This run uses the ASAP7 PDK with modified .lib files. The gates' delay, capacitance and power values were changed, so the results differ from those of the original ASAP7. The other PDK files (.lef, .gds, wire RC) are unchanged.

$ cat config.mk
export PLATFORM = asap7
export DESIGN_NAME = board_controller
export DESIGN_NICKNAME = d
export VERILOG_FILES = /design/src/rtl/board_controller.sv
export SDC_FILE = /design/constraint.sdc
export NUM_CORES = 1
export LEC_CHECK = 0
export BC_NLDM_LIB_FILES = /design/modified/asap7sc7p5t_AO_RVT_FF_nldm_211120.lib /design/modified/asap7sc7p5t_INVBUF_RVT_FF_nldm_220122.lib /design/modified/asap7sc7p5t_OA_RVT_FF_nldm_211120.lib /design/modified/asap7sc7p5t_SIMPLE_RVT_FF_nldm_211120.lib /design/modified/asap7sc7p5t_SEQ_RVT_FF_nldm_220123.lib
export BUFFER_PORTS_ARGS = -buffer_cell BUFx2_ASAP7_75t_R
export CORE_MARGIN = 1
export CORE_UTILIZATION = 55
export CORNER = BC
export DETAILED_ROUTE_END_ITERATION = 8
export PLACE_DENSITY = 0.76
export SETUP_SLACK_MARGIN = 5.0
export SYNTH_ARGS = -nofsm -noshare
export SYNTH_HDL_FRONTEND = slang
export SYNTH_SLANG_ARGS = --single-unit
$ cat constraint.sdc
# times in ps, capacitances in fF
create_clock -name clk -period 950 [get_ports clk]
set_input_delay 95 -clock clk [delete_from_list [all_inputs] [get_ports clk]]
set_output_delay 95 -clock clk [all_outputs]
set_load 10 [all_outputs]
$ cat src/rtl/board_controller.sv
// Occupancy board with move validation, turn tracking and a sequential line-of-WIN_LEN scan per placed piece.
// Optional DRAW_DETECT_EN: a full board with no winner ends the game as a draw (winner=11).
module board_controller #(
  parameter int BOARD_SIZE = 10,
  parameter int WIN_LEN    = 4
) (
  input  logic       clk,
  input  logic       reset,
  input  logic [3:0] x_in,
  input  logic [3:0] y_in,
  input  logic       coord_valid,
  input  logic [3:0] rd_x,
  input  logic [3:0] rd_y,
  output logic [1:0] rd_cell,
  output logic       current_player,
  output logic       move_ok,
  output logic       move_err,
  output logic       busy,
  output logic       game_over,
  output logic [1:0] winner,
  output logic [6:0] tri_moves,
  output logic [6:0] cir_moves
);

  localparam int         NCELL  = BOARD_SIZE * BOARD_SIZE;
  localparam int         IW     = $clog2(NCELL);
  localparam logic [3:0] BS4    = 4'(BOARD_SIZE);
  localparam logic [3:0] KMAX   = 4'(WIN_LEN - 1);
  localparam logic [3:0] WL4    = 4'(WIN_LEN);
  localparam logic [7:0] NCELL8 = 8'(NCELL);

  typedef enum logic [1:0] {IDLE, SCAN, OVER} state_t;

  state_t             r_state;
  logic [1:0]         r_board [NCELL];
  logic [3:0]         r_px, r_py;
  logic [1:0]         r_dir;
  logic               r_neg;
  logic [3:0]         r_k;
  logic [3:0]         r_run;
  logic signed [4:0]  r_cx, r_cy;
  logic               r_player;
  logic               r_move_ok, r_move_err, r_busy, r_game_over;
  logic [1:0]         r_winner;
  logic [6:0]         r_tri, r_cir;

  function automatic logic signed [4:0] f_dx(input logic [1:0] d);
    return (d == 2'd1) ? 5'sd0 : 5'sd1;
  endfunction

  function automatic logic signed [4:0] f_dy(input logic [1:0] d);
    case (d)
      2'd0:    return 5'sd0;
      2'd3:    return -5'sd1;
      default: return 5'sd1;
    endcase
  endfunction

  function automatic logic [IW-1:0] f_idx(input logic [3:0] x, input logic [3:0] y);
    return IW'(int'(y) * BOARD_SIZE + int'(x));
  endfunction

  logic [1:0]        w_code;
  logic [IW-1:0]     w_in_idx, w_rd_idx, w_cand_idx;
  logic              w_cand_in, w_match;
  logic [3:0]        w_run_inc;
  logic signed [4:0] w_dx, w_dy, w_sdx, w_sdy, w_ndx, w_ndy, w_px5, w_py5;
  logic [7:0]        w_total;

  assign w_code     = r_player ? 2'b10 : 2'b01;
  assign w_in_idx   = f_idx(x_in, y_in);
  assign w_rd_idx   = f_idx(rd_x, rd_y);
  assign w_cand_idx = f_idx(r_cx[3:0], r_cy[3:0]);

  // Candidates only ever step one cell past the edge, so 5-bit signed never wraps.
  assign w_cand_in  = !r_cx[4] && !r_cy[4] && (r_cx[3:0] < BS4) && (r_cy[3:0] < BS4);
  assign w_match    = w_cand_in && (r_board[w_cand_idx] == w_code);
  assign w_run_inc  = r_run + 4'd1;

  assign w_dx  = f_dx(r_dir);
  assign w_dy  = f_dy(r_dir);
  assign w_sdx = r_neg ? -w_dx : w_dx;
  assign w_sdy = r_neg ? -w_dy : w_dy;
  assign w_ndx = f_dx(r_dir + 2'd1);
  assign w_ndy = f_dy(r_dir + 2'd1);
  assign w_px5 = $signed({1'b0, r_px});
  assign w_py5 = $signed({1'b0, r_py});

  assign w_total = 8'(r_tri) + 8'(r_cir);

  assign rd_cell        = (rd_x < BS4 && rd_y < BS4) ? r_board[w_rd_idx] : 2'b00;
  assign current_player = r_player;
  assign move_ok        = r_move_ok;
  assign move_err       = r_move_err;
  assign busy           = r_busy;
  assign game_over      = r_game_over;
  assign winner         = r_winner;
  assign tri_moves      = r_tri;
  assign cir_moves      = r_cir;

  always_ff @(posedge clk or posedge reset) begin
    if (reset) begin
      r_state     <= IDLE;
      for (int i = 0; i < NCELL; i++) r_board[i] <= 2'b00;
      r_px        <= '0;
      r_py        <= '0;
      r_dir       <= '0;
      r_neg       <= 1'b0;
      r_k         <= '0;
      r_run       <= '0;
      r_cx        <= '0;
      r_cy        <= '0;
      r_player    <= 1'b0;
      r_move_ok   <= 1'b0;
      r_move_err  <= 1'b0;
      r_busy      <= 1'b0;
      r_game_over <= 1'b0;
      r_winner    <= 2'b00;
      r_tri       <= '0;
      r_cir       <= '0;
    end else begin
      r_move_ok  <= 1'b0;
      r_move_err <= 1'b0;
      case (r_state)
        IDLE: begin
          if (coord_valid) begin
            if (x_in >= BS4 || y_in >= BS4 || r_board[w_in_idx] != 2'b00) begin
              r_move_err <= 1'b1;
            end else begin
              r_board[w_in_idx] <= w_code;
              if (r_player) r_cir <= r_cir + 7'd1;
              else          r_tri <= r_tri + 7'd1;
              r_move_ok <= 1'b1;
              r_busy    <= 1'b1;
              r_px      <= x_in;
              r_py      <= y_in;
              r_dir     <= 2'd0;
              r_neg     <= 1'b0;
              r_k       <= 4'd1;
              r_run     <= 4'd1;
              r_cx      <= $signed({1'b0, x_in}) + 5'sd1;
              r_cy      <= $signed({1'b0, y_in});
              r_state   <= SCAN;
            end
          end
        end

        SCAN: begin
          if (w_match && w_run_inc == WL4) begin
            r_winner    <= w_code;
            r_game_over <= 1'b1;
            r_busy      <= 1'b0;
            r_state     <= OVER;
          end else if (w_match && r_k != KMAX) begin
            r_k   <= r_k + 4'd1;
            r_run <= w_run_inc;
            r_cx  <= r_cx + w_sdx;
            r_cy  <= r_cy + w_sdy;
          end else if (!r_neg) begin
            // Run carries over into the negative phase of the same direction.
            r_neg <= 1'b1;
            r_k   <= 4'd1;
            if (w_match) r_run <= w_run_inc;
            r_cx  <= w_px5 - w_dx;
            r_cy  <= w_py5 - w_dy;
          end else if (r_dir != 2'd3) begin
            r_dir <= r_dir + 2'd1;
            r_neg <= 1'b0;
            r_k   <= 4'd1;
            r_run <= 4'd1;
            r_cx  <= w_px5 + w_ndx;
            r_cy  <= w_py5 + w_ndy;
          end else begin
            r_busy <= 1'b0;
`ifdef DRAW_DETECT_EN
            if (w_total == NCELL8) begin
              r_winner    <= 2'b11;
              r_game_over <= 1'b1;
              r_state     <= OVER;
            end else begin
              r_player <= ~r_player;
              r_state  <= IDLE;
            end
`else
            r_player <= ~r_player;
            r_state  <= IDLE;
`endif
          end
        end

        OVER: r_state <= OVER;

        default: r_state <= IDLE;
      endcase
    end
  end

endmodule

$ cat asap7_excerpts/config.mk
# Excerpt of asap7/config.mk
# The design's config.mk overrides what is set with ?=.
export DONT_USE_CELLS          = *x1p*_ASAP7* *xp*_ASAP7*
export DONT_USE_CELLS          += SDF* ICG*
export PLACE_DENSITY ?= 0.60
export MIN_ROUTING_LAYER       ?= M2
export MIN_CLK_ROUTING_LAYER   ?= M4
export MAX_ROUTING_LAYER       ?= M7
$ cat asap7_excerpts/tech.lef
# Excerpt of asap7/lef/asap7_tech_1x_201209.lef
LAYER M1
  TYPE ROUTING ;
  DIRECTION VERTICAL ;
  PITCH 0.036 ;
  WIDTH 0.018 ;
END M1
LAYER M2
  TYPE ROUTING ;
  DIRECTION HORIZONTAL ;
  WIDTH 0.018 ;
  PITCH 0.045 0.036 ;
END M2
LAYER M3
  TYPE ROUTING ;
  DIRECTION VERTICAL ;
  PITCH 0.036 ;
  WIDTH 0.018 ;
END M3
LAYER M4
  TYPE ROUTING ;
  DIRECTION HORIZONTAL ;
  PITCH 0.048 ;
  WIDTH 0.024 ;
END M4
LAYER M5
  TYPE ROUTING ;
  DIRECTION VERTICAL ;
  PITCH 0.048 ;
  WIDTH 0.024 ;
END M5
LAYER M6
  TYPE ROUTING ;
  DIRECTION HORIZONTAL ;
  PITCH 0.064 ;
  WIDTH 0.032 ;
END M6
LAYER M7
  TYPE ROUTING ;
  DIRECTION VERTICAL ;
  PITCH 0.064 ;
  WIDTH 0.032 ;
  TYPE ROUTING ;
  DIRECTION VERTICAL ;
END M7
# Excerpt of asap7/lef/asap7sc7p5t_28_R_1x_220121a.lef
SITE asap7sc7p5t
  CLASS CORE ;
  SIZE 0.054 BY 0.270 ;
END asap7sc7p5t
$ cat asap7_excerpts/setRC.tcl
# Excerpt of asap7/setRC.tcl
# Resistance in kohm and capacitance in fF, per um of wire. Final timing uses extracted values instead.
set_layer_rc -layer M2 -resistance 4.62311E-02 -capacitance 1.84542E-01
set_layer_rc -layer M3 -resistance 3.63251E-02 -capacitance 1.53955E-01
set_layer_rc -layer M4 -resistance 2.03083E-02 -capacitance 1.89434E-01
set_layer_rc -layer M5 -resistance 1.93005E-02 -capacitance 1.71593E-01
set_layer_rc -layer M6 -resistance 1.18619E-02 -capacitance 1.76146E-01
set_layer_rc -layer M7 -resistance 1.25311E-02 -capacitance 1.47030E-01
set_wire_rc -signal -resistance 3.23151E-02 -capacitance 1.73323E-01
set_wire_rc -clock -resistance 5.13971E-02 -capacitance 1.44549E-01
$ cat asap7_excerpts/modified/cells.lib
/* modified .lib (not the original values) */
/* Excerpt of the modified library that the flow read. It holds, for a selection of cell families,
   the type with the most instances after synthesis (run 1). It also covers part of the worst setup
   path after synthesis (run 1). Delay tables are given for some arcs of that path, cut to the rows
   and columns near its slews and loads. Of an arc's conditions, only those that set its delay on
   the path are kept. The other tables are samples, cut to their first index points. Units and
   nominal conditions, the same in each file, are given once. Other cells, attributes and tables are
   omitted. */
/* /design/modified/asap7sc7p5t_AO_RVT_FF_nldm_211120.lib (modified) */
library (asap7sc7p5t_AO_RVT_FF_nldm_211120) {
  delay_model : table_lookup;
  capacitive_load_unit (1,ff);
  leakage_power_unit : "1pW";
  time_unit : "1ps";
  voltage_unit : "1V";
  input_threshold_pct_fall : 50;
  input_threshold_pct_rise : 50;
  nom_voltage : 0.77;
  output_threshold_pct_fall : 50;
  output_threshold_pct_rise : 50;
  slew_lower_threshold_pct_fall : 10;
  slew_lower_threshold_pct_rise : 10;
  slew_upper_threshold_pct_fall : 90;
  slew_upper_threshold_pct_rise : 90;
  lu_table_template (delay_template_7x7_x1) {
    variable_1 : input_net_transition;
    variable_2 : total_output_net_capacitance;
  }
  cell (AO21x1_ASAP7_75t_R) {
    area : 0.08748;
    leakage_power () {
      value : 77.9143;
    }
    pin (Y) {
      direction : output;
      function : "(A1 * A2) + (B)";
    }
    pin (A1) {
      direction : input;
      capacitance : 0.669609;
    }
    pin (A2) {
      direction : input;
      capacitance : 0.684907;
    }
    pin (B) {
      direction : input;
      capacitance : 0.68522;
    }
  }
  cell (AO32x1_ASAP7_75t_R) {
    area : 0.11664;
    pin (Y) {
      direction : output;
      function : "(A1 * A2 * A3) + (B1 * B2)";
      timing () {
        related_pin : "A3";
        timing_sense : positive_unate;
        timing_type : combinational;
        when : "(A1 * A2 * B1 * !B2)";
        cell_fall (delay_template_7x7_x1) {
          index_1 ("5, 10");
          index_2 ("0.72, 1.44, 2.88");
          values ( \
            "11.1221, 12.382, 14.4752", \
            "11.7228, 12.9854, 15.0889" \
          );
        }
      }
    }
    pin (A1) {
      direction : input;
      capacitance : 0.600408;
    }
    pin (A2) {
      direction : input;
      capacitance : 0.507316;
    }
    pin (A3) {
      direction : input;
      capacitance : 0.558844;
    }
    pin (B1) {
      direction : input;
      capacitance : 0.524782;
    }
    pin (B2) {
      direction : input;
      capacitance : 0.478536;
    }
  }
}
/* /design/modified/asap7sc7p5t_INVBUF_RVT_FF_nldm_220122.lib (modified) */
library (asap7sc7p5t_INVBUF_RVT_FF_nldm_211120) {
  lu_table_template (delay_template_7x7_x1) {
    variable_1 : input_net_transition;
    variable_2 : total_output_net_capacitance;
  }
  cell (BUFx2_ASAP7_75t_R) {
    area : 0.0729;
    leakage_power () {
      value : 113.072;
    }
    pin (Y) {
      direction : output;
      function : "A";
      timing () {
        related_pin : "A";
        timing_sense : positive_unate;
        timing_type : combinational;
        cell_fall (delay_template_7x7_x1) {
          index_1 ("5, 10, 20, 40, 80, 160");
          index_2 ("5.76, 11.52, 23.04");
          values ( \
            "14.3715, 19.5086, 29.4681", \
            "15.5632, 20.6987, 30.6692", \
            "17.8845, 22.9888, 32.9538", \
            "21.5942, 26.7656, 36.7433", \
            "26.7095, 32.024, 41.9752", \
            "33.9658, 39.3854, 49.3658" \
          );
        }
      }
    }
    pin (A) {
      direction : input;
      capacitance : 0.755925;
    }
  }
  cell (INVx1_ASAP7_75t_R) {
    area : 0.04374;
    leakage_power () {
      value : 30.6592;
    }
    pin (Y) {
      direction : output;
      function : "!A";
      timing () {
        related_pin : "A";
        timing_sense : negative_unate;
        timing_type : combinational;
        cell_rise (delay_template_7x7_x1) {
          index_1 ("5, 10, 20, 40");
          index_2 ("0.72, 1.44, 2.88");
          values ( \
            "3.7066, 5.11599, 7.87579", \
            "4.76141, 6.31614, 9.0635", \
            "6.25416, 8.31931, 11.5735", \
            "8.33947, 11.0781, 15.4373" \
          );
        }
      }
    }
    pin (A) {
      direction : input;
      capacitance : 0.793111;
    }
  }
}
/* /design/modified/asap7sc7p5t_OA_RVT_FF_nldm_211120.lib (modified) */
library (asap7sc7p5t_OA_RVT_FF_nldm_211120) {
  lu_table_template (delay_template_7x7_x1) {
    variable_1 : input_net_transition;
    variable_2 : total_output_net_capacitance;
  }
  power_lut_template (power_template_7x7_x1) {
    variable_1 : input_transition_time;
    variable_2 : total_output_net_capacitance;
  }
  cell (OA211x2_ASAP7_75t_R) {
    area : 0.11664;
    pin (Y) {
      direction : output;
      function : "(A1 * B * C) + (A2 * B * C)";
      timing () {
        related_pin : "C";
        timing_sense : positive_unate;
        timing_type : combinational;
        when : "(A1 * A2 * B)";
        cell_fall (delay_template_7x7_x1) {
          index_1 ("5, 10, 20");
          index_2 ("1.44, 2.88");
          values ( \
            "20.0863, 22.2356", \
            "21.2162, 23.3753", \
            "23.644, 25.8067" \
          );
        }
      }
    }
    pin (A1) {
      direction : input;
      capacitance : 0.530343;
    }
    pin (A2) {
      direction : input;
      capacitance : 0.559011;
    }
    pin (B) {
      direction : input;
      capacitance : 0.428277;
    }
    pin (C) {
      direction : input;
      capacitance : 0.438316;
    }
  }
  cell (OA21x2_ASAP7_75t_R) {
    area : 0.10206;
    leakage_power () {
      value : 103.002;
    }
    pin (Y) {
      direction : output;
      function : "(A1 * B) + (A2 * B)";
      internal_power () {
        related_pin : "B";
        when : "(!A1 * A2)";
        rise_power (power_template_7x7_x1) {
          index_1 ("5, 10");
          index_2 ("1.44, 2.88, 5.76");
          values ( \
            "0.216678, 0.226705, 0.237879", \
            "0.21079, 0.220152, 0.23192" \
          );
        }
      }
    }
    pin (A1) {
      direction : input;
      capacitance : 0.60599;
    }
    pin (A2) {
      direction : input;
      capacitance : 0.63552;
    }
    pin (B) {
      direction : input;
      capacitance : 0.623595;
    }
  }
}
/* /design/modified/asap7sc7p5t_SIMPLE_RVT_FF_nldm_211120.lib (modified) */
library (asap7sc7p5t_SIMPLE_RVT_FF_nldm_250407) {
  lu_table_template (delay_template_7x7) {
    variable_1 : input_net_transition;
    variable_2 : total_output_net_capacitance;
  }
  power_lut_template (power_template_7x7) {
    variable_1 : input_transition_time;
    variable_2 : total_output_net_capacitance;
  }
  cell (AND2x2_ASAP7_75t_R) {
    area : 0.08748;
    cell_leakage_power : 76.7672;
    leakage_power () {
      value : 76.7672;
    }
    pin (Y) {
      direction : output;
      function : "(A * B)";
      timing () {
        related_pin : "A";
        timing_sense : positive_unate;
        timing_type : combinational;
        cell_rise (delay_template_7x7) {
          index_1 ("5, 10");
          index_2 ("1.44, 2.88");
          values ( \
            "10.1153, 11.8473", \
            "10.7904, 12.5208" \
          );
        }
      }
    }
    pin (A) {
      direction : input;
      capacitance : 0.72953;
    }
    pin (B) {
      direction : input;
      capacitance : 0.744344;
    }
  }
  cell (FAx1_ASAP7_75t_R) {
    area : 0.20412;
    cell_leakage_power : 199.239;
    leakage_power () {
      value : 199.239;
    }
    pin (CON) {
      direction : output;
      function : "(!A * !B) + (!A * !CI) + (!B * !CI)";
    }
    pin (SN) {
      direction : output;
      function : "(A * B * !CI) + (A * !B * CI) + (!A * B * CI) + (!A * !B * !CI)";
      timing () {
        related_pin : "CI";
        timing_sense : non_unate;
        timing_type : combinational;
        cell_fall (delay_template_7x7) {
          index_1 ("5, 10, 20");
          index_2 ("1.44, 2.88, 5.76");
          values ( \
            "24.7694, 37.3814, 62.3666", \
            "25.7763, 38.4319, 63.482", \
            "27.8634, 40.5709, 65.6653" \
          );
        }
      }
    }
    pin (A) {
      direction : input;
      capacitance : 2.71756;
    }
    pin (B) {
      direction : input;
      capacitance : 2.98183;
    }
    pin (CI) {
      direction : input;
      capacitance : 2.19622;
    }
  }
  cell (NAND2x1_ASAP7_75t_R) {
    area : 0.08748;
    cell_leakage_power : 78.8646;
    leakage_power () {
      value : 78.8646;
    }
    pin (Y) {
      direction : output;
      function : "(!A) + (!B)";
      timing () {
        related_pin : "B";
        timing_sense : negative_unate;
        timing_type : combinational;
        cell_rise (delay_template_7x7) {
          index_1 ("10, 20, 40");
          index_2 ("1.44, 2.88, 5.76");
          values ( \
            "9.71806, 13.6124, 21.1969", \
            "12.5832, 16.9195, 24.518", \
            "16.6502, 22.3429, 31.2488" \
          );
        }
      }
      internal_power () {
        related_pin : "B";
        rise_power (power_template_7x7) {
          index_1 ("5, 10");
          index_2 ("0.72, 1.44, 2.88");
          values ( \
            "0.378128, 0.413417, 0.445704", \
            "0.344875, 0.375492, 0.411102" \
          );
        }
      }
    }
    pin (A) {
      direction : input;
      capacitance : 1.24083;
    }
    pin (B) {
      direction : input;
      capacitance : 1.24263;
    }
  }
  cell (NOR2x1_ASAP7_75t_R) {
    area : 0.08748;
    cell_leakage_power : 46.7904;
    leakage_power () {
      value : 46.7904;
    }
    pin (Y) {
      direction : output;
      function : "(!A * !B)";
      timing () {
        related_pin : "A";
        timing_sense : negative_unate;
        timing_type : combinational;
        cell_rise (delay_template_7x7) {
          index_1 ("5, 10");
          index_2 ("0.72, 1.44");
          values ( \
            "6.10934, 7.81028", \
            "7.20671, 8.96194" \
          );
        }
      }
    }
    pin (A) {
      direction : input;
      capacitance : 1.34001;
    }
    pin (B) {
      direction : input;
      capacitance : 1.35815;
    }
  }
  cell (OR3x1_ASAP7_75t_R) {
    area : 0.08748;
    cell_leakage_power : 72.8067;
    leakage_power () {
      value : 72.8067;
    }
    pin (Y) {
      direction : output;
      function : "(A) + (B) + (C)";
    }
    pin (A) {
      direction : input;
      capacitance : 0.732138;
    }
    pin (B) {
      direction : input;
      capacitance : 0.686769;
    }
    pin (C) {
      direction : input;
      capacitance : 0.72382;
    }
  }
  cell (OR4x1_ASAP7_75t_R) {
    area : 0.10206;
    pin (Y) {
      direction : output;
      function : "(A) + (B) + (C) + (D)";
      timing () {
        related_pin : "B";
        timing_sense : positive_unate;
        timing_type : combinational;
        cell_fall (delay_template_7x7) {
          index_1 ("5, 10");
          index_2 ("0.72, 1.44");
          values ( \
            "15.6668, 17.5696", \
            "16.2926, 18.1905" \
          );
        }
      }
    }
    pin (A) {
      direction : input;
      capacitance : 0.735762;
    }
    pin (B) {
      direction : input;
      capacitance : 0.687282;
    }
    pin (C) {
      direction : input;
      capacitance : 0.685814;
    }
    pin (D) {
      direction : input;
      capacitance : 0.706096;
    }
  }
  cell (TIEHIx1_ASAP7_75t_R) {
    area : 0.04374;
    cell_leakage_power : 0.830252;
    leakage_power () {
      value : 0.830252;
    }
    pin (H) {
      direction : output;
      function : "1";
    }
  }
  cell (XNOR2x2_ASAP7_75t_R) {
    area : 0.16038;
    cell_leakage_power : 174.432;
    leakage_power () {
      value : 174.432;
    }
    pin (Y) {
      direction : output;
      function : "(A * B) + (!A * !B)";
      timing () {
        related_pin : "A";
        timing_sense : non_unate;
        timing_type : combinational;
        cell_rise (delay_template_7x7) {
          index_1 ("5, 10");
          index_2 ("1.44, 2.88");
          values ( \
            "12.8559, 14.2617", \
            "13.5722, 14.9814" \
          );
        }
      }
    }
    pin (A) {
      direction : input;
      capacitance : 1.53678;
    }
    pin (B) {
      direction : input;
      capacitance : 1.44036;
    }
  }
}
/* /design/modified/asap7sc7p5t_SEQ_RVT_FF_nldm_220123.lib (modified) */
library (asap7sc7p5t_SEQ_RVT_FF_nldm_220123) {
  lu_table_template (delay_template_7x7) {
    variable_1 : input_net_transition;
    variable_2 : total_output_net_capacitance;
  }
  power_lut_template (passive_power_template_7x1) {
    variable_1 : input_transition_time;
  }
  cell (DFFASRHQNx1_ASAP7_75t_R) {
    area : 0.37908;
    leakage_power () {
      value : 148.723;
    }
    pin (QN) {
      direction : output;
      function : "IQN";
      timing () {
        related_pin : "CLK";
        timing_sense : non_unate;
        timing_type : rising_edge;
        cell_rise (delay_template_7x7) {
          index_1 ("5, 10, 20");
          index_2 ("0.72, 1.44");
          values ( \
            "28.4468, 31.1664", \
            "29.6134, 32.3408", \
            "31.6984, 34.4261" \
          );
        }
      }
    }
    pin (CLK) {
      direction : input;
      capacitance : 0.75976;
      internal_power () {
        when : "(!D * !RESETN * !SETN * !QN)";
        rise_power (passive_power_template_7x1) {
          index_1 ("5, 10");
          values ( \
            "0.357915, 0.352736" \
          );
        }
      }
    }
    pin (D) {
      direction : input;
      capacitance : 0.941378;
    }
    pin (RESETN) {
      direction : input;
      capacitance : 1.21239;
    }
    pin (SETN) {
      direction : input;
      capacitance : 1.75833;
    }
    ff (IQN,IQNN) {
      clear : "!SETN";
      clocked_on : "CLK";
      next_state : "!D";
      preset : "!RESETN";
    }
  }
}
The following results are with the modified .lib, not the original.
Word level (Yosys, flattened, before mapping)
Index checks and enable logic that the tools add are counted.
{"block": "classes", "n_addsub": 17, "n_mul": 3, "div": 0, "magnitude_cmp": 10, "eq_ne": 21, "n_shift": 0, "n_mux": 80, "bitwise": 8, "n_reduce_logical": 28}
{"operator": "$bwmux W200", "count": 1}
{"operator": "$mux W5", "count": 14}
{"operator": "$bmux W2 S7", "count": 3}
{"operator": "$mux W2", "count": 21}
{"operator": "$mux W4", "count": 10}
{"operator": "$pmux W5 S2", "count": 4}
{"operator": "$ge A8 B8 Y1 const B", "count": 3}
{"operator": "$not A7 Y8", "count": 3}
{"operator": "$add A7 B4 Y7", "count": 3}
{"operator": "$mux W1", "count": 20}
{"operator": "$reduce_and A5 Y1", "count": 4}
{"operator": "$mul A4 B3 Y6 const B", "count": 3}
{"operator": "$lt A4 B4 Y1 const B", "count": 4}
{"operator": "$pmux W4 S2", "count": 2}
{"operator": "$add A5 B5 Y5", "count": 3}
{"operator": "$add A7 B1 Y7 const B", "count": 2}
{"operator": "$demux W2 S7", "count": 1}
{"operator": "$ne A2 B2 Y1 const B", "count": 7}
{"operator": "$reduce_and A6 Y1", "count": 2}
{"operator": "$ne A3 B3 Y1 const B", "count": 3}
{"operator": "$add A4 B1 Y4 const B", "count": 2}
{"operator": "$ge A4 B4 Y1 const B", "count": 2}
{"operator": "$logic_and A1 B1 Y1", "count": 8}
{"operator": "$lt A8 B1 Y1 const B", "count": 1}
{"operator": "25 further kinds", "count": 41}
{"block": "totals", "register_bits": 252, "latchBits": 0, "mem_bits_rw": 0, "rom_bits": 0, "input_bits": 19, "out_inout_bits": 23, "word_cells": 284, "n_memories": 0}

Depth between registers and ports, before layout
Gate-level depths: netlist (run 1).
{"block": "logic_depth", "word_depth": 13, "mapped_depth": 20}

Worst setup path after synthesis (run 1)
No wires, ideal clock.
{"block": "synth_timing", "path_kind": "input port to output port", "start": "input rd_y[0]", "end": "output rd_cell[0]", "arrival_ps": 315.9, "required_time_ps": 855.0, "setup_slack_ps": 539.1, "path_stages": 12, "cell_sequence": "BUFx2 -> NAND2x1 -> FAx1 -> INVx1 -> FAx1 -> BUFx2 -> OA211x2 -> OR4x1 -> AO32x1 -> INVx1 -> NAND2x1 -> OA211x2"}
{"block": "synth_via", "elab_chain_len": 7}
{"element": "from (decl)", "line": "13", "source": "input logic [3:0] rd_y,"}
{"element": "$mul A4 B3 Y6", "line": "60", "source": "return IW'(int'(y) * BOARD_SIZE + int'(x));"}
{"element": "$add A7 B4 Y7", "line": "60"}
{"element": "$not A7 Y8 (not written as such)", "line": "91", "source": "assign rd_cell = (rd_x < BS4 && rd_y < BS4) ? r_board[w_rd_idx] : 2'b00;"}
{"element": "$bmux W2 S7", "line": "91"}
{"element": "$mux W2 (not written as such) (2 in series)", "line": "91"}
{"element": "$mux W2 (*)", "line": "91"}
{"element": "to (decl)", "line": "14", "source": "output logic [1:0] rd_cell,"}
Mark *: on every way between the ends. The rest lies on a longest branch, timed or not. The select of a mux whose other input is x is not followed.

Final worst setup path (run 1)
{"block": "layout_timing", "start": "input x_in[0]", "end": "register r_board[106] (netlist name)"}
{"block": "layout_via", "elab_chain_len": 9}
{"element": "from (decl)", "line": "9", "source": "input logic [3:0] x_in,"}
{"element": "$add A7 B4 Y7", "line": "60"}
{"element": "$not A7 Y8 (not written as such)", "line": "127, 130"}
{"element": "$bmux W2 S7", "line": "127", "source": "if (x_in >= BS4 || y_in >= BS4 || r_board[w_in_idx] != 2'b00) begin"}
{"element": "$mux W2 (not written as such) (2 in series)", "line": "127"}
{"element": "$reduce_bool A2 Y1", "line": "127"}
{"element": "$logic_or A1 B1 Y1", "line": "127"}
{"element": "$not A1 Y1 (no source line)"}
{"element": "$reduce_and A3 Y1 (no source line)"}
{"element": "to (signal, indexed assignment)", "line": "130", "source": "r_board[w_in_idx] <= w_code;"}
{"element": "to (decl)", "line": "35", "source": "logic [1:0] r_board [NCELL];"}
Several ways; a longest one is shown, not always the timed one. The select of a mux whose other input is x is not followed.
A chain may end at the register's enable or synchronous reset.

The excerpt's cells in the synthesized netlist (run 1)
{"cell": "DFFASRHQNx1", "count": 252, "area_um2": 95.528}
{"cell": "NAND2x1", "count": 235, "area_um2": 20.558}
{"cell": "OA21x2", "count": 184, "area_um2": 18.779}
{"cell": "OA211x2", "count": 176, "area_um2": 20.529}
{"cell": "INVx1", "count": 173, "area_um2": 7.567}
{"cell": "BUFx2", "count": 165, "area_um2": 12.028}
{"cell": "AND2x2", "count": 144, "area_um2": 12.597}
{"cell": "AO21x1", "count": 131, "area_um2": 11.460}
{"cell": "OR3x1", "count": 128, "area_um2": 11.197}
{"cell": "NOR2x1", "count": 50, "area_um2": 4.374}
{"cell": "XNOR2x2", "count": 37, "area_um2": 5.934}
{"cell": "OR4x1", "count": 23, "area_um2": 2.347}
{"cell": "FAx1", "count": 15, "area_um2": 3.062}
{"cell": "AO32x1", "count": 8, "area_um2": 0.933}
{"cell": "TIEHIx1", "count": 1, "area_um2": 0.044}
{"cell": "other types (30)", "count": 457, "area_um2": 53.742}
{"cell": "total", "count": 2179, "area_um2": 280.680}

Worst setup path after synthesis (run 1), arc by arc
No wires, ideal clock.
{"block": "synth_path_start", "path_kind": "input port to output port", "port_arrival_ps": 95.0}
{"cell": "BUFx2", "pins": "A -> Y", "edges": "fall -> fall", "in_slew_ps": 0.0, "fanout": 9, "load_cap_fF": 10.95, "cell_delay_ps": 17.8}
{"cell": "NAND2x1", "pins": "B -> Y", "edges": "fall -> rise", "in_slew_ps": 22.0, "fanout": 1, "load_cap_fF": 2.19, "cell_delay_ps": 15.3}
{"cell": "FAx1", "pins": "CI -> CON", "edges": "rise -> fall", "in_slew_ps": 18.5, "fanout": 1, "load_cap_fF": 0.79, "cell_delay_ps": 10.7}
{"cell": "INVx1", "pins": "A -> Y", "edges": "fall -> rise", "in_slew_ps": 14.1, "fanout": 1, "load_cap_fF": 2.19, "cell_delay_ps": 8.7}
{"cell": "FAx1", "pins": "CI -> SN", "edges": "rise -> fall", "in_slew_ps": 11.8, "fanout": 6, "load_cap_fF": 5.08, "cell_delay_ps": 58.0}
{"cell": "BUFx2", "pins": "A -> Y", "edges": "fall -> fall", "in_slew_ps": 51.9, "fanout": 10, "load_cap_fF": 6.87, "cell_delay_ps": 24.1}
{"cell": "OA211x2", "pins": "C -> Y", "edges": "fall -> fall", "in_slew_ps": 15.6, "fanout": 1, "load_cap_fF": 0.69, "cell_delay_ps": 21.5}
{"cell": "OR4x1", "pins": "B -> Y", "edges": "fall -> fall", "in_slew_ps": 6.9, "fanout": 1, "load_cap_fF": 0.55, "cell_delay_ps": 15.5}
{"cell": "AO32x1", "pins": "A3 -> Y", "edges": "fall -> fall", "in_slew_ps": 6.0, "fanout": 1, "load_cap_fF": 0.79, "cell_delay_ps": 11.4}
{"cell": "INVx1", "pins": "A -> Y", "edges": "fall -> rise", "in_slew_ps": 4.6, "fanout": 1, "load_cap_fF": 1.24, "cell_delay_ps": 4.6}
{"cell": "NAND2x1", "pins": "B -> Y", "edges": "rise -> fall", "in_slew_ps": 6.6, "fanout": 1, "load_cap_fF": 0.42, "cell_delay_ps": 4.7}
{"cell": "OA211x2", "pins": "B -> Y", "edges": "fall -> fall", "in_slew_ps": 5.6, "fanout": 1, "load_cap_fF": 10.00, "cell_delay_ps": 28.8}
{"block": "synth_path_end", "arrival_ps": 315.9, "required_time_ps": 855.0, "setup_slack_ps": 539.1}

The following results are with the modified .lib, not the original.
==> results by stage, run 1 <==
Setup path:
- The most critical setup path has its endpoint at r_board[106].
- In this run the critical register-to-register path is captured at r_run[0].
- For the worst flop-to-flop path, the logic depth is 15.
- The critical path class is in -> reg.
- For flop-to-flop paths, the worst setup slack is 469 ps.
- STA classifies the critical path startpoint as an input pin.
- Data on the critical path is required at its endpoint by 989 ps.
- Tracing the worst setup path back leads to its startpoint at x_in[0].
- Data arrives at the worst endpoint at 683 ps.
- The peak fanout along the critical path is 54.
- The worst reg2reg path startpoint is r_cy[0].
- The type of destination of the critical path is a flop.

Layout:
- The area of all placed cells without fillers is 294 µm².
- The post-synthesis to final-layout area growth is 4.75%.
- At the end of the flow, the number of nets in the layout was 2357.
- The number of antenna diodes is 0.
- The fraction of layout instances using a drive strength above 1 is 0.314.
- The library cells used most frequently in the layout, excluding fill and tap cells, are DFFASRHQNx1, TIEHIx1, NAND2x1.
- Measured on the finished design, the core utilization comes to 0.583.

Run status:
- The run finished with clean final reports.

Logic synthesis:
- The flop and latch count out of synthesis is 252.
- Synthesis handed over a netlist of 2179 instances.
- Counting flops with an async set or reset pin after synthesis yields a share of 1.00.
- The part of the Yosys area used for sequential elements is 0.340.
- After synthesis, the netlist uses 45 different library cells.
- The main flop type after synthesis is DFFASRHQNx1.
- The number of warning messages in the yosys log is 1.
- The area of the mapped netlist is 281 µm².
- Dividing the synthesized area by the synthesized cell count gives 0.129 µm².

Global route:
- The first global-routing pass estimated 10800 µm of wire.
- After global routing the overflow that remains totals 0.
- Entering global routing, the biggest net connects 76 pins.
- The total track usage is 0.140.
- The number of global-route vias before repair is 19000.

Pwr:
- The analysis attributes to cell leakage a power of 164 nW.
- VDD sags by at most 0.00540 V.
- In this run the power density over the cells is 9180 nW/µm².

Clock tree:
- The post-CTS repair timing setup buffer count is 0.
- The number of cells upsized or downsized after cts is 0.
- The tree is rooted in a BUFx8.
- The source-to-sink clock delay at the later pin of the worst-skew pair is 60 ps.
- The sink count of the clock tree is 252.
- The CTS tree is built.
- The number of buffers inserted by hold repair at cts is 0.
- The clock transition at the register clock pins on the worst setup and hold paths after CTS is 16 ps.
- In this run the deepest clock path goes through 3 buffers.
- In this run the number of H-tree levels came out at 1.
- TritonCTS created 15 clock buffers.

Timing:
- The final-report max-slew violation count is 0.
- The transition at the pin with the smallest max-transition slack is 269 ps.
- The share of the cycle needed by the critical path after routing is 0.678.
- Setup repair after global routing left no endpoint under its margin.
- The worst pin sits at a relative slew slack of 0.158.
- Setup total negative slack on the finished layout was measured at 0 ps.
- The minimum clock period is 644 ps.
- Timing would allow up to 1550 MHz.
- On the final layout, the worst clock skew is 12.5 ps.
- The number of setup violations in the final report is 0.
- The final hold violation count was 0.

Routing:
- The detailed-route wire length is 7280 µm.
- The detailed router placed 21900 vias in this run.
- The number of iterations in the first detailed-routing pass is 4.
- The detailed-route DRC error count is 0.
- The remaining antenna violation count after routing is 0.
- Using the TritonRoute via totals, the vias-per-cell ratio works out to 8.76.
- In this run, the number of DRC markers left after iteration 0 of detailed routing was 581.
- After detailed routing, the average wire length per cell comes to 2.91 µm.

Floorplanning:
- The core region is 505 µm².
- The chip width is 24.6 µm.
- The row count is 83.
- The die covers 605 µm².
- For this configuration, the core starts out at a cell density of 0.556.
- The number of I/O pins is 42.
- From bottom edge to top edge, the die measures 24.6 µm.

Placement:
- Once placement finished, the instance area stood at 288 µm².
- The congestion estimate from routability-driven global placement came to 0.653.
- Once detailed placement completed, the half-perimeter wirelength came to 4730 µm.
- During placement, the flow inserted port buffers numbering 41.

Job:
- The reported max-cap violation count is 0.

Hold path:
- The hold-critical path depth is 1.
- The path class of the tightest hold or removal check is reg -> reg.
[power by group]
group          switching [mW]  leakage (nW)  internal (mW)
clock network           0.214          6.60          0.202
registers              0.0809          24.4          0.435
logic                    1.02           133          0.746
total                    1.32           164           1.38
[cells by family after synthesis]
| group | count (synthesis) | share of synthesized area |
|---|---|---|
| buf+inv | 353 | 0.0753 |
| fa+ha+maj | 20 | 0.0132 |
| xor+xnor | 48 | 0.0275 |
| simple gates | 763 | 0.245 |
| other cells | 1 | 0.000156 |
| compound gates | 742 | 0.299 |
| flops | 252 | 0.340 |
[worst min path at each step]
stage	end	startpoint
after floorplan	r_board[157]	r_board[157]
after global placement	r_board[157]	r_board[157]
after detailed placement	r_board[157]	r_board[157]
after CTS	r_board[157]	r_board[157]
after global routing	r_board[157]	r_board[157]
final	r_board[157]	r_board[157]
[critical path: stages]
cell     delay, ps
BUFx2           46
INVx1          103
OR3x1           66
OAI22x1         13
OA211x2         16
OA21x2          12
OA31x2          18
NOR2x1          13
NAND2x1         96
NOR2x1          49
NAND2x1         83
NOR2x1          29
AOI21x1          7
[state kept, by name, indices dropped and copies added (netlist names)]
| register | count |
|---|---|
| move_ok | 1 |
| r_px | 4 |
| r_run | 4 |
| move_err | 1 |
| r_cx | 5 |
| cir_moves | 7 |
| r_board | 200 |
| busy | 1 |
| r_cy | 5 |
| r_state | 2 |
| r_k | 4 |
| r_neg | 1 |
| game_over | 1 |
| r_dir | 2 |
| r_py | 4 |
| winner | 2 |
| current_player | 1 |
| tri_moves | 7 |
[final cells by class]
type                       count  area (µm²)
clock inverter                11        1.97
timing repair buffer          55        4.68
inverter                     174        7.65
tie                          252        11.0
multi-input combinational   1573         164
tap                          166        4.84
sequential                   252        95.5
clock buffer                  15        4.37
fill                        2602         211
[stage by stage]
stage          total power [mW]  cells  setup slack, ps  hold WS, ps
6_report                   2.70   2498              306         28.6
5_1_grt                    2.75   2498              299         30.0
4_1_cts                    2.67   2498              321         28.7
3_5_place_dp               2.26   2472              269         28.6
3_3_place_gp               2.24   2471              279         29.4
2_1_floorplan              2.14   2430              321         27.7
[cell usage after synthesis (all sizes together), types with 24 or more instances]
master       n  share of area
INV        174          0.027
DFFASRHQN  252           0.34
AOI211      24          0.015
OR3        128          0.040
OAI21      128          0.053
AND3        85          0.026
XNOR2       37          0.021
NAND2      235          0.073
AND2       145          0.045
AO21       131          0.041
NOR2        50          0.016
AOI21       46          0.019
OA211      176          0.073
BUF        179          0.048
OA21       184          0.067
OR2         64          0.020
[layer usage]
metal  global-route usage  vias up  routed length [µm]
M2                  0.330    12100                2330
M1                      -     7558                   -
M7               0.000368        -                   0
M4                 0.0381      161                1120
M6               0.000612        0                   7
M5                 0.0225        4                 173
M3                  0.294     2026                3640
Power figures use the tool's default switching activity.
==> inputs of run 2 (changes only) <==
--- a/config.mk
+++ b/config.mk
@@ -11,7 +11,7 @@
 export CORE_UTILIZATION = 55
 export CORNER = BC
 export DETAILED_ROUTE_END_ITERATION = 8
-export PLACE_DENSITY = 0.76
+export PLACE_DENSITY = 0.78
 export SETUP_SLACK_MARGIN = 5.0
 export SYNTH_ARGS = -nofsm -noshare
 export SYNTH_HDL_FRONTEND = slang
==> constraint.sdc (replaced) <==
# times in ps, capacitances in fF
create_clock -name clk -period 587 [get_ports clk]
set_input_delay 58.7 -clock clk [delete_from_list [all_inputs] [get_ports clk]]
set_output_delay 58.7 -clock clk [all_outputs]
set_load 10 [all_outputs]
The following results are with the modified .lib, not the original.
==> run 2 against run 1 <==
Sequential power rose by 64%. Flip-flop and latch count is the same. Register-to-register slack got worse by 350 ps. Total power is 62% higher. Clock power up 58%. Global-route usage up 0.11 points. Non-clock buffer count up 8. Sequential share of layout area increased by 0.052 points. First-iteration DRC count increased by 24%. Worst hold slack got worse by 13 ps. Clock-buffer cell count grew 2. Final area is 0.16% lower. Critical path type unchanged. Critical endpoint is now r_board[91]. Largest power group unchanged. Highest routed layer unchanged.
==> results by stage, run 2 (synthesis gave the netlist of run 1 again) <==
Floorplanning:
- The core area is 505 µm² (unchanged).
- The area of the die came to 605 µm² (unchanged).
- The chip width came to 24.6 µm (unchanged).
- The vertical extent of the die is 24.6 µm (unchanged).
- The number of I/O pins is 42 (unchanged).
- The initial cell density of the core is 0.556 (unchanged).
- The row count was 83 (unchanged).

Layout:
- The number of nets in the layout is 2365 (+0.34%).
- In the layout the commonest cells are DFFASRHQNx1, TIEHIx1, NAND2x1.
- The register containing the most flip-flops in the final layout is r_board.
- The number of antenna diodes is 0 (unchanged).
- The fraction of layout instances using a drive strength above 1 is 0.316 (+0.00176).
- The flip-flop count of the largest register after layout is 200 (unchanged).
- The area of all placed cells without fillers came to 294 µm² (-0.16%).
- Relative to the synthesized area, the layout overhead comes to 4.59%.

Setup path:
- The required time of the critical path is 633 ps (-356 ps).
- The signal on the critical path passes through BUFx2 > INVx1 > FAx1 > BUFx3 > INVx1 > OA211x2 > OR3x1 > OA31x2 > OA21x2 > AO21x1 > NAND2x1 > BUFx3 > NOR2x1 > NAND2x1 > NOR2x1 > OA21x2.
- The biggest cell delay along the critical path is 77 ps (-26 ps).
- The element type at the critical path start is an input pin.
- The worst endpoint data arrival time came to 521 ps (-162 ps).
- The critical path class is in -> reg.
- The worst setup path is captured at a flop.
- The slowest stage of the critical path belongs to the cell NAND2x1.
- The number of buffers and inverters on the critical path was 5 (+3).
- The critical path's top delay family is simple AND/OR/NAND/NOR gates.
- The peak fanout along the critical path is 34 (-37%).

Placement:
- The routability congestion estimate is 0.635 (-2.7%).
- The number of I/O port buffers was 41 (unchanged).
- The total half-perimeter wirelength after legalization and detailed placement is 4810 µm (+1.7%).
- The area of placed instances is 288 µm² (+0.15%).
- The pre-CTS worst setup slack was 79.1 ps (-190 ps).

Routing:
- The detailed-route DRC error count is 0 (unchanged).
- The ratio of routed vias to standard cells is 8.84 (+0.95%).
- The total M3 wirelength after detailed routing is 3620 µm (-0.55%).
- The number of vias in the routed layout was 22100 (+1.2%).
- The length of routed M4 wiring is 1270 µm (+13%).
- The sum of routed wire segments on M2 was 2280 µm (-1.8%).
- The average routed wire per standard cell is 2.94 µm (+0.84%).
- The initial detailed-routing violation count is 720 (+24%).
- The number of iterations in the first detailed-routing pass was 6 (+2).
- The remaining antenna violation count after routing was 0 (unchanged).
- The detailed-route wire length came to 7360 µm (+1.1%).

Timing:
- The sum of negative setup slack is 0 ps (unchanged).
- The worst-case headroom to the max-slew limit is 0.0267 (-0.131).
- The worst hold slack across all endpoints came to 15.8 ps (-12.8 ps).
- The number of setup violations in the final report is 0 (unchanged).
- Setup repair after global routing left no endpoint under its margin.
- The smallest clock period supported by the final layout is computed as 475 ps.
- The final hold violation count is 0 (unchanged).
- For this run, the top clock speed supported by timing is 2110 MHz.
- The setup slack after layout is 112 ps (-194 ps).
- The transition at the pin with the smallest max-transition slack is 311 ps (+42.0 ps).
- The final-report max-slew violation count is 0 (unchanged).
- The share of the cycle needed by the critical path after routing is 0.809.
- The worst clock skew is 8.26 ps (-4.28 ps).

Global route:
- The number of global-route vias before repair is 19000 (+0.27%).
- The maximum number of pins on one net before global-route repair is 84 (+11%).
- The wire length of the first global-routing pass is 10900 µm (+0.73%).
- The total grt overflow was 0 (unchanged).
- The total track usage is 0.142 (+0.00113).

Clock tree:
- The H-tree depth came to 1 (unchanged).
- The CTS tree is built.
- The number of buffers inserted by hold repair at cts is 0 (unchanged).
- The source-to-sink clock delay at the later pin of the worst-skew pair is 55 ps (-6 ps).
- The number of buffers between clock root and the deepest sink is 3 (unchanged).
- The post-CTS repair timing setup buffer count is 0 (unchanged).
- In this run the clock root is driven by a BUFx8.
- The clock transition at the register clock pins on the worst setup and hold paths after CTS is 21 ps (+5 ps).
- The number of cells upsized or downsized after cts came to 0 (unchanged).
- The number of CTS-inserted buffers is 15 (unchanged).
- The sink count of the clock tree is 252 (unchanged).

Pwr:
- The overall power of the completed layout is 4.36 mW (+62%).
- The power density normalized to cell area is 14800 nW/µm² (+62%).
- The maximum ir drop on the vdd rail came to 0.00896 V (+66%).
- The leakage power summed over all cells is 165 nW (+0.17%).

Hold path:
- The worst hold path belongs to the class in -> async.

Job:
- The reported max-cap violation count is 0 (unchanged).

Run status:
- The flow ran to the end, and the final reports show no timing, DRC or antenna violations.
==> run 2: metal layers <==
layer	part of all wire	track usage
M2	0.31	0.331
M3	0.49	0.295
M4	0.17	0.0439
M5	0.023	0.0216
M6	0.00095	0
M7	0	0
==> run 2: area by class of cell <==
type	instances	area [µm²]
fill	2615	211
multi-input combinational	1573	164
sequential	252	95.5
tie	252	11.0
inverter	174	7.68
timing repair buffer	63	5.09
tap	166	4.84
clock buffer	17	4.58
clock inverter	7	0.860
==> run 2: worst paths after layout <==
kind                       cells after the start          from      endpoint  slack, ps
min reg2reg                                    1  r_board[157]  r_board[157]         30
min                                            2         reset  tri_moves[1]         16
max                                           16       y_in[1]   r_board[91]        112
min in group clk                               3   coord_valid      move_err         18
max reg2reg                                   16       r_cy[0]      r_run[0]        118
max in group asynchronous                      3         reset   r_board[84]        380
==> run 2: worst register-to-register path, delay by kind of cell (launching register included) <==
| family | cells | stage delay [ps] |
|---|---|---|
| adder cells (fa/ha/maj) | 2 | 58 |
| AND/OR/NAND/NOR | 8 | 199 |
| flip-flops | 1 | 58 |
| buffers and inverters | 3 | 79 |
| AO/OA/AOI/OAI | 3 | 66 |
==> run 2: through the flow <==
stage	std cells	util
global placement	2480	0.571
finish	2504	0.582
CTS	2504	0.582
detailed placement	2480	0.571
global route	2504	0.582
floorplan	2430	-
==> run 2: where the power goes <==
part	internal (mW)	leakage, nW	total, mW	switching (mW)
Clock	0.329	6.39	0.657	0.328
Combinational	1.21	134	2.86	1.65
Sequential	0.705	24.4	0.847	0.141
==> inputs of run 3 (changes only) <==
--- a/config.mk
+++ b/config.mk
@@ -11,7 +11,7 @@
 export CORE_UTILIZATION = 55
 export CORNER = BC
 export DETAILED_ROUTE_END_ITERATION = 8
-export PLACE_DENSITY = 0.78
+export PLACE_DENSITY = 0.76
 export SETUP_SLACK_MARGIN = 5.0
 export SYNTH_ARGS = -nofsm -noshare
 export SYNTH_HDL_FRONTEND = slang
==> constraint.sdc (replaced) <==
# times in ps, capacitances in fF
create_clock -name clk -period 476 [get_ports clk]
set_input_delay 47.6 -clock clk [delete_from_list [all_inputs] [get_ports clk]]
set_output_delay 47.6 -clock clk [all_outputs]
set_load 10 [all_outputs]
The following results are with the modified .lib, not the original.
==> run 3 against run 2 <==
Via count rose by 0.84%. Flip-flop and latch count unchanged. Routed wire length up 1.7%. Register-to-register slack got worse by 73 ps. Clock skew is 5.0 ps higher. Final area grew 1.1%. Global-route usage grew 0.34 points. Clock power rose by 27%. The run now ends with max-slew violations unresolved. Die area stayed put. Sequential power rose by 20%. Worst hold slack worse by 15 ps.
==> results by stage, run 3 (synthesis gave the netlist of run 1 again) <==
Placement:
- The number of cells in the design after placement is 2504 (+0.97%).
- The area of placed instances was 291 µm² (+0.83%).
- The total half-perimeter wirelength after legalization and detailed placement is 4920 µm (+2.4%).
- The number of I/O port buffers is 41 (unchanged).
- The routability congestion estimate is 0.616 (-3.1%).

Pwr:
- The power density normalized to cell area is 18400 nW/µm² (+24%).
- The maximum ir drop on the vdd rail came to 0.0107 V (+19%).
- The leakage power summed over all cells is 168 nW (+2.2%).

Floorplanning:
- The area of the die is 605 µm² (unchanged).
- The chip width was 24.6 µm (unchanged).
- The row count is 83 (unchanged).
- The core area was 505 µm² (unchanged).
- The number of I/O pins came to 42 (unchanged).
- The initial cell density of the core came to 0.556 (unchanged).
- The vertical extent of the die is 24.6 µm (unchanged).

Timing:
- The minimum clock period is 431 ps.
- Based on the critical path, the design can be clocked at up to 2320 MHz.
- The final-report max-slew violation count is 12 (+12).
- The final hold violation count is 0 (unchanged).
- The transition at the pin with the smallest max-transition slack is 330 ps (+18.4 ps).
- The worst-case headroom to the max-slew limit is -0.0307 (-0.0574).
- The share of the cycle needed by the critical path after routing is 0.906.
- The number of setup violations in the final report is 0 (unchanged).
- The sum of negative setup slack is 0 ps (unchanged).
- Setup repair after global routing left no endpoint under its margin.
- The worst clock skew is 13.3 ps (+5.01 ps).

Layout:
- The number of inserted filler cells in the final layout is 2606 (-0.34%).
- The number of antenna diodes is 0 (unchanged).
- The number of nets in the layout was 2389 (+1.0%).
- The top cell types in the final layout, fill and taps aside, are DFFASRHQNx1, TIEHIx1, NAND2x1.
- The flip-flop count of the largest register after layout is 200 (unchanged).
- The post-synthesis to final-layout area growth is 5.78%.
- The final instance count without filler cells was 2530 (+1.0%).
- Counting flops per register, the top entry is r_board.
- The fraction of layout instances using a drive strength above 1 is 0.323 (+0.00753).
- The register cell area after layout is 95.5 µm² (unchanged).
- The total area of multi-input combinational cells came to 164 µm² (unchanged).
- The area of all placed cells without fillers is 297 µm² (+1.1%).

Routing:
- The ratio of routed vias to standard cells is 8.83 (-0.19%).
- The number of vias in the routed layout was 22300 (+0.84%).
- The initial detailed-routing violation count is 699 (-2.9%).
- The number of iterations in the first detailed-routing pass was 4 (-2).
- The average routed wire per standard cell is 2.96 µm (+0.67%).
- The detailed-route wire length was 7480 µm (+1.7%).
- The remaining antenna violation count after routing is 0 (unchanged).
- The detailed-route DRC error count is 0 (unchanged).

Job:
- The reported max-cap violation count is 0 (unchanged).

Run status:
- The flow ran to the end, but the final reports show violations.
- The checks that failed: max-slew violations.

Clock tree:
- The source-to-sink clock delay at the later pin of the worst-skew pair is 60 ps (+6 ps).
- TritonCTS built the clock tree.
- The sink count of the clock tree was 252 (unchanged).
- The tree is rooted in a BUFx8.
- The number of CTS-inserted buffers came to 15 (unchanged).
- The clock transition at the register clock pins on the worst setup and hold paths after CTS is 19 ps (-2 ps).
- The post-CTS repair timing setup buffer count came to 0 (unchanged).
- The number of cells upsized or downsized after cts was 0 (unchanged).
- The number of buffers between clock root and the deepest sink is 3 (unchanged).
- The H-tree depth is 1 (unchanged).
- The number of buffers inserted by hold repair at cts was 0 (unchanged).

Setup path:
- The peak fanout along the critical path came to 18 (-47%).
- The worst setup path is launched from a flop.
- The number of buffers and inverters on the critical path is 3 (-2).
- The critical path's top delay family is simple AND/OR/NAND/NOR gates.
- The biggest cell delay along the critical path is 60 ps (-17 ps).
- The worst endpoint data arrival time came to 471 ps (-49 ps).
- The required time of the critical path came to 516 ps (-117 ps).
- The critical path class is reg -> reg.
- The critical path goes through OR2x2 > FAx1 > BUFx3 > INVx1 > BUFx3 > NAND2x1 > OA211x2 > OR4x1 > AND4x1 > OR4x1 > NAND3x2 > OR5x1 > AND2x4 > AOI221x1 > NAND3x1 > OA21x2.
- The worst setup path is captured at a flop.
- The master of the slowest instance on the critical path is DFFASRHQNx1.

Global route:
- The number of global-route vias before repair was 19200 (+1.0%).
- The wire length of the first global-routing pass is 11100 µm (+1.9%).
- The maximum number of pins on one net before global-route repair is 102 (+21%).
- The total grt overflow is 0 (unchanged).
- The total track usage is 0.145 (+0.00345).

Hold path:
- The class of the tightest hold or removal check is in -> async.
## run 3: changes by cell type in the layout (fill, tap and decap cells not counted), moves of 2 or more
cell,change
BUFx3,+19
BUFx6f,+5
INVx3,-5
INVx2,+3
CKINVDCx6p67,+2
CKINVDCx8,+2
INVx8,+2
## run 3: metal layers
| layer | global-route usage | up-vias | wire length, µm | part of all wire |
|---|---|---|---|---|
| M4 | 0.0373 | 160 | 1210 | 0.16 |
| M1 | - | 7622 | - | - |
| M7 | 0 | - | 0 | 0 |
| M6 | 0 | 0 | 0 | 0 |
| M2 | 0.343 | 12500 | 2350 | 0.31 |
| M3 | 0.303 | 2080 | 3760 | 0.50 |
| M5 | 0.0237 | 2 | 169 | 0.023 |
## run 3: path summary, 6_finish.rpt
kind                               from      endpoint  slack, ps  depth (start not counted)
min in group clk            coord_valid      move_err          4                          3
hold / removal                    reset  tri_moves[5]          1                          2
setup / recovery                r_cy[0]      r_run[0]         45                         16
max in group asynchronous         reset  r_board[110]        289                          3
hold reg to reg            r_board[157]  r_board[157]         29                          1
setup reg to reg                r_cy[0]      r_run[0]         45                         16
## run 3: power by group
group	total, mW	internal [mW]	switching (mW)
sequential	1.02	0.869	0.155
clock	0.836	0.408	0.428
combinational	3.62	1.56	2.06
total	5.48	2.84	2.64
## run 3: area by class of cell
| type | count | share of cell area |
|---|---|---|
| well taps | 166 | 0.0163 |
| tie cells | 252 | 0.0371 |
| clock buffers | 16 | 0.0151 |
| clock inverters | 10 | 0.00648 |
| flip-flops and latches | 252 | 0.322 |
| repair buffers | 87 | 0.0252 |
| multi-input cells | 1573 | 0.552 |
| inverters | 174 | 0.0259 |
## run 3: through the flow
stage	total power [mW]	setup slack, ps	util	hold slack (ps)
2_1_floorplan	4.26	110	-	27.7
3_3_place_gp	4.56	37.8	0.576	28.5
3_5_place_dp	4.59	29.8	0.576	28.6
4_1_cts	5.42	59.2	0.588	5.43
5_1_grt	5.58	36.4	0.588	2.70
6_report	5.48	44.9	0.588	1.21
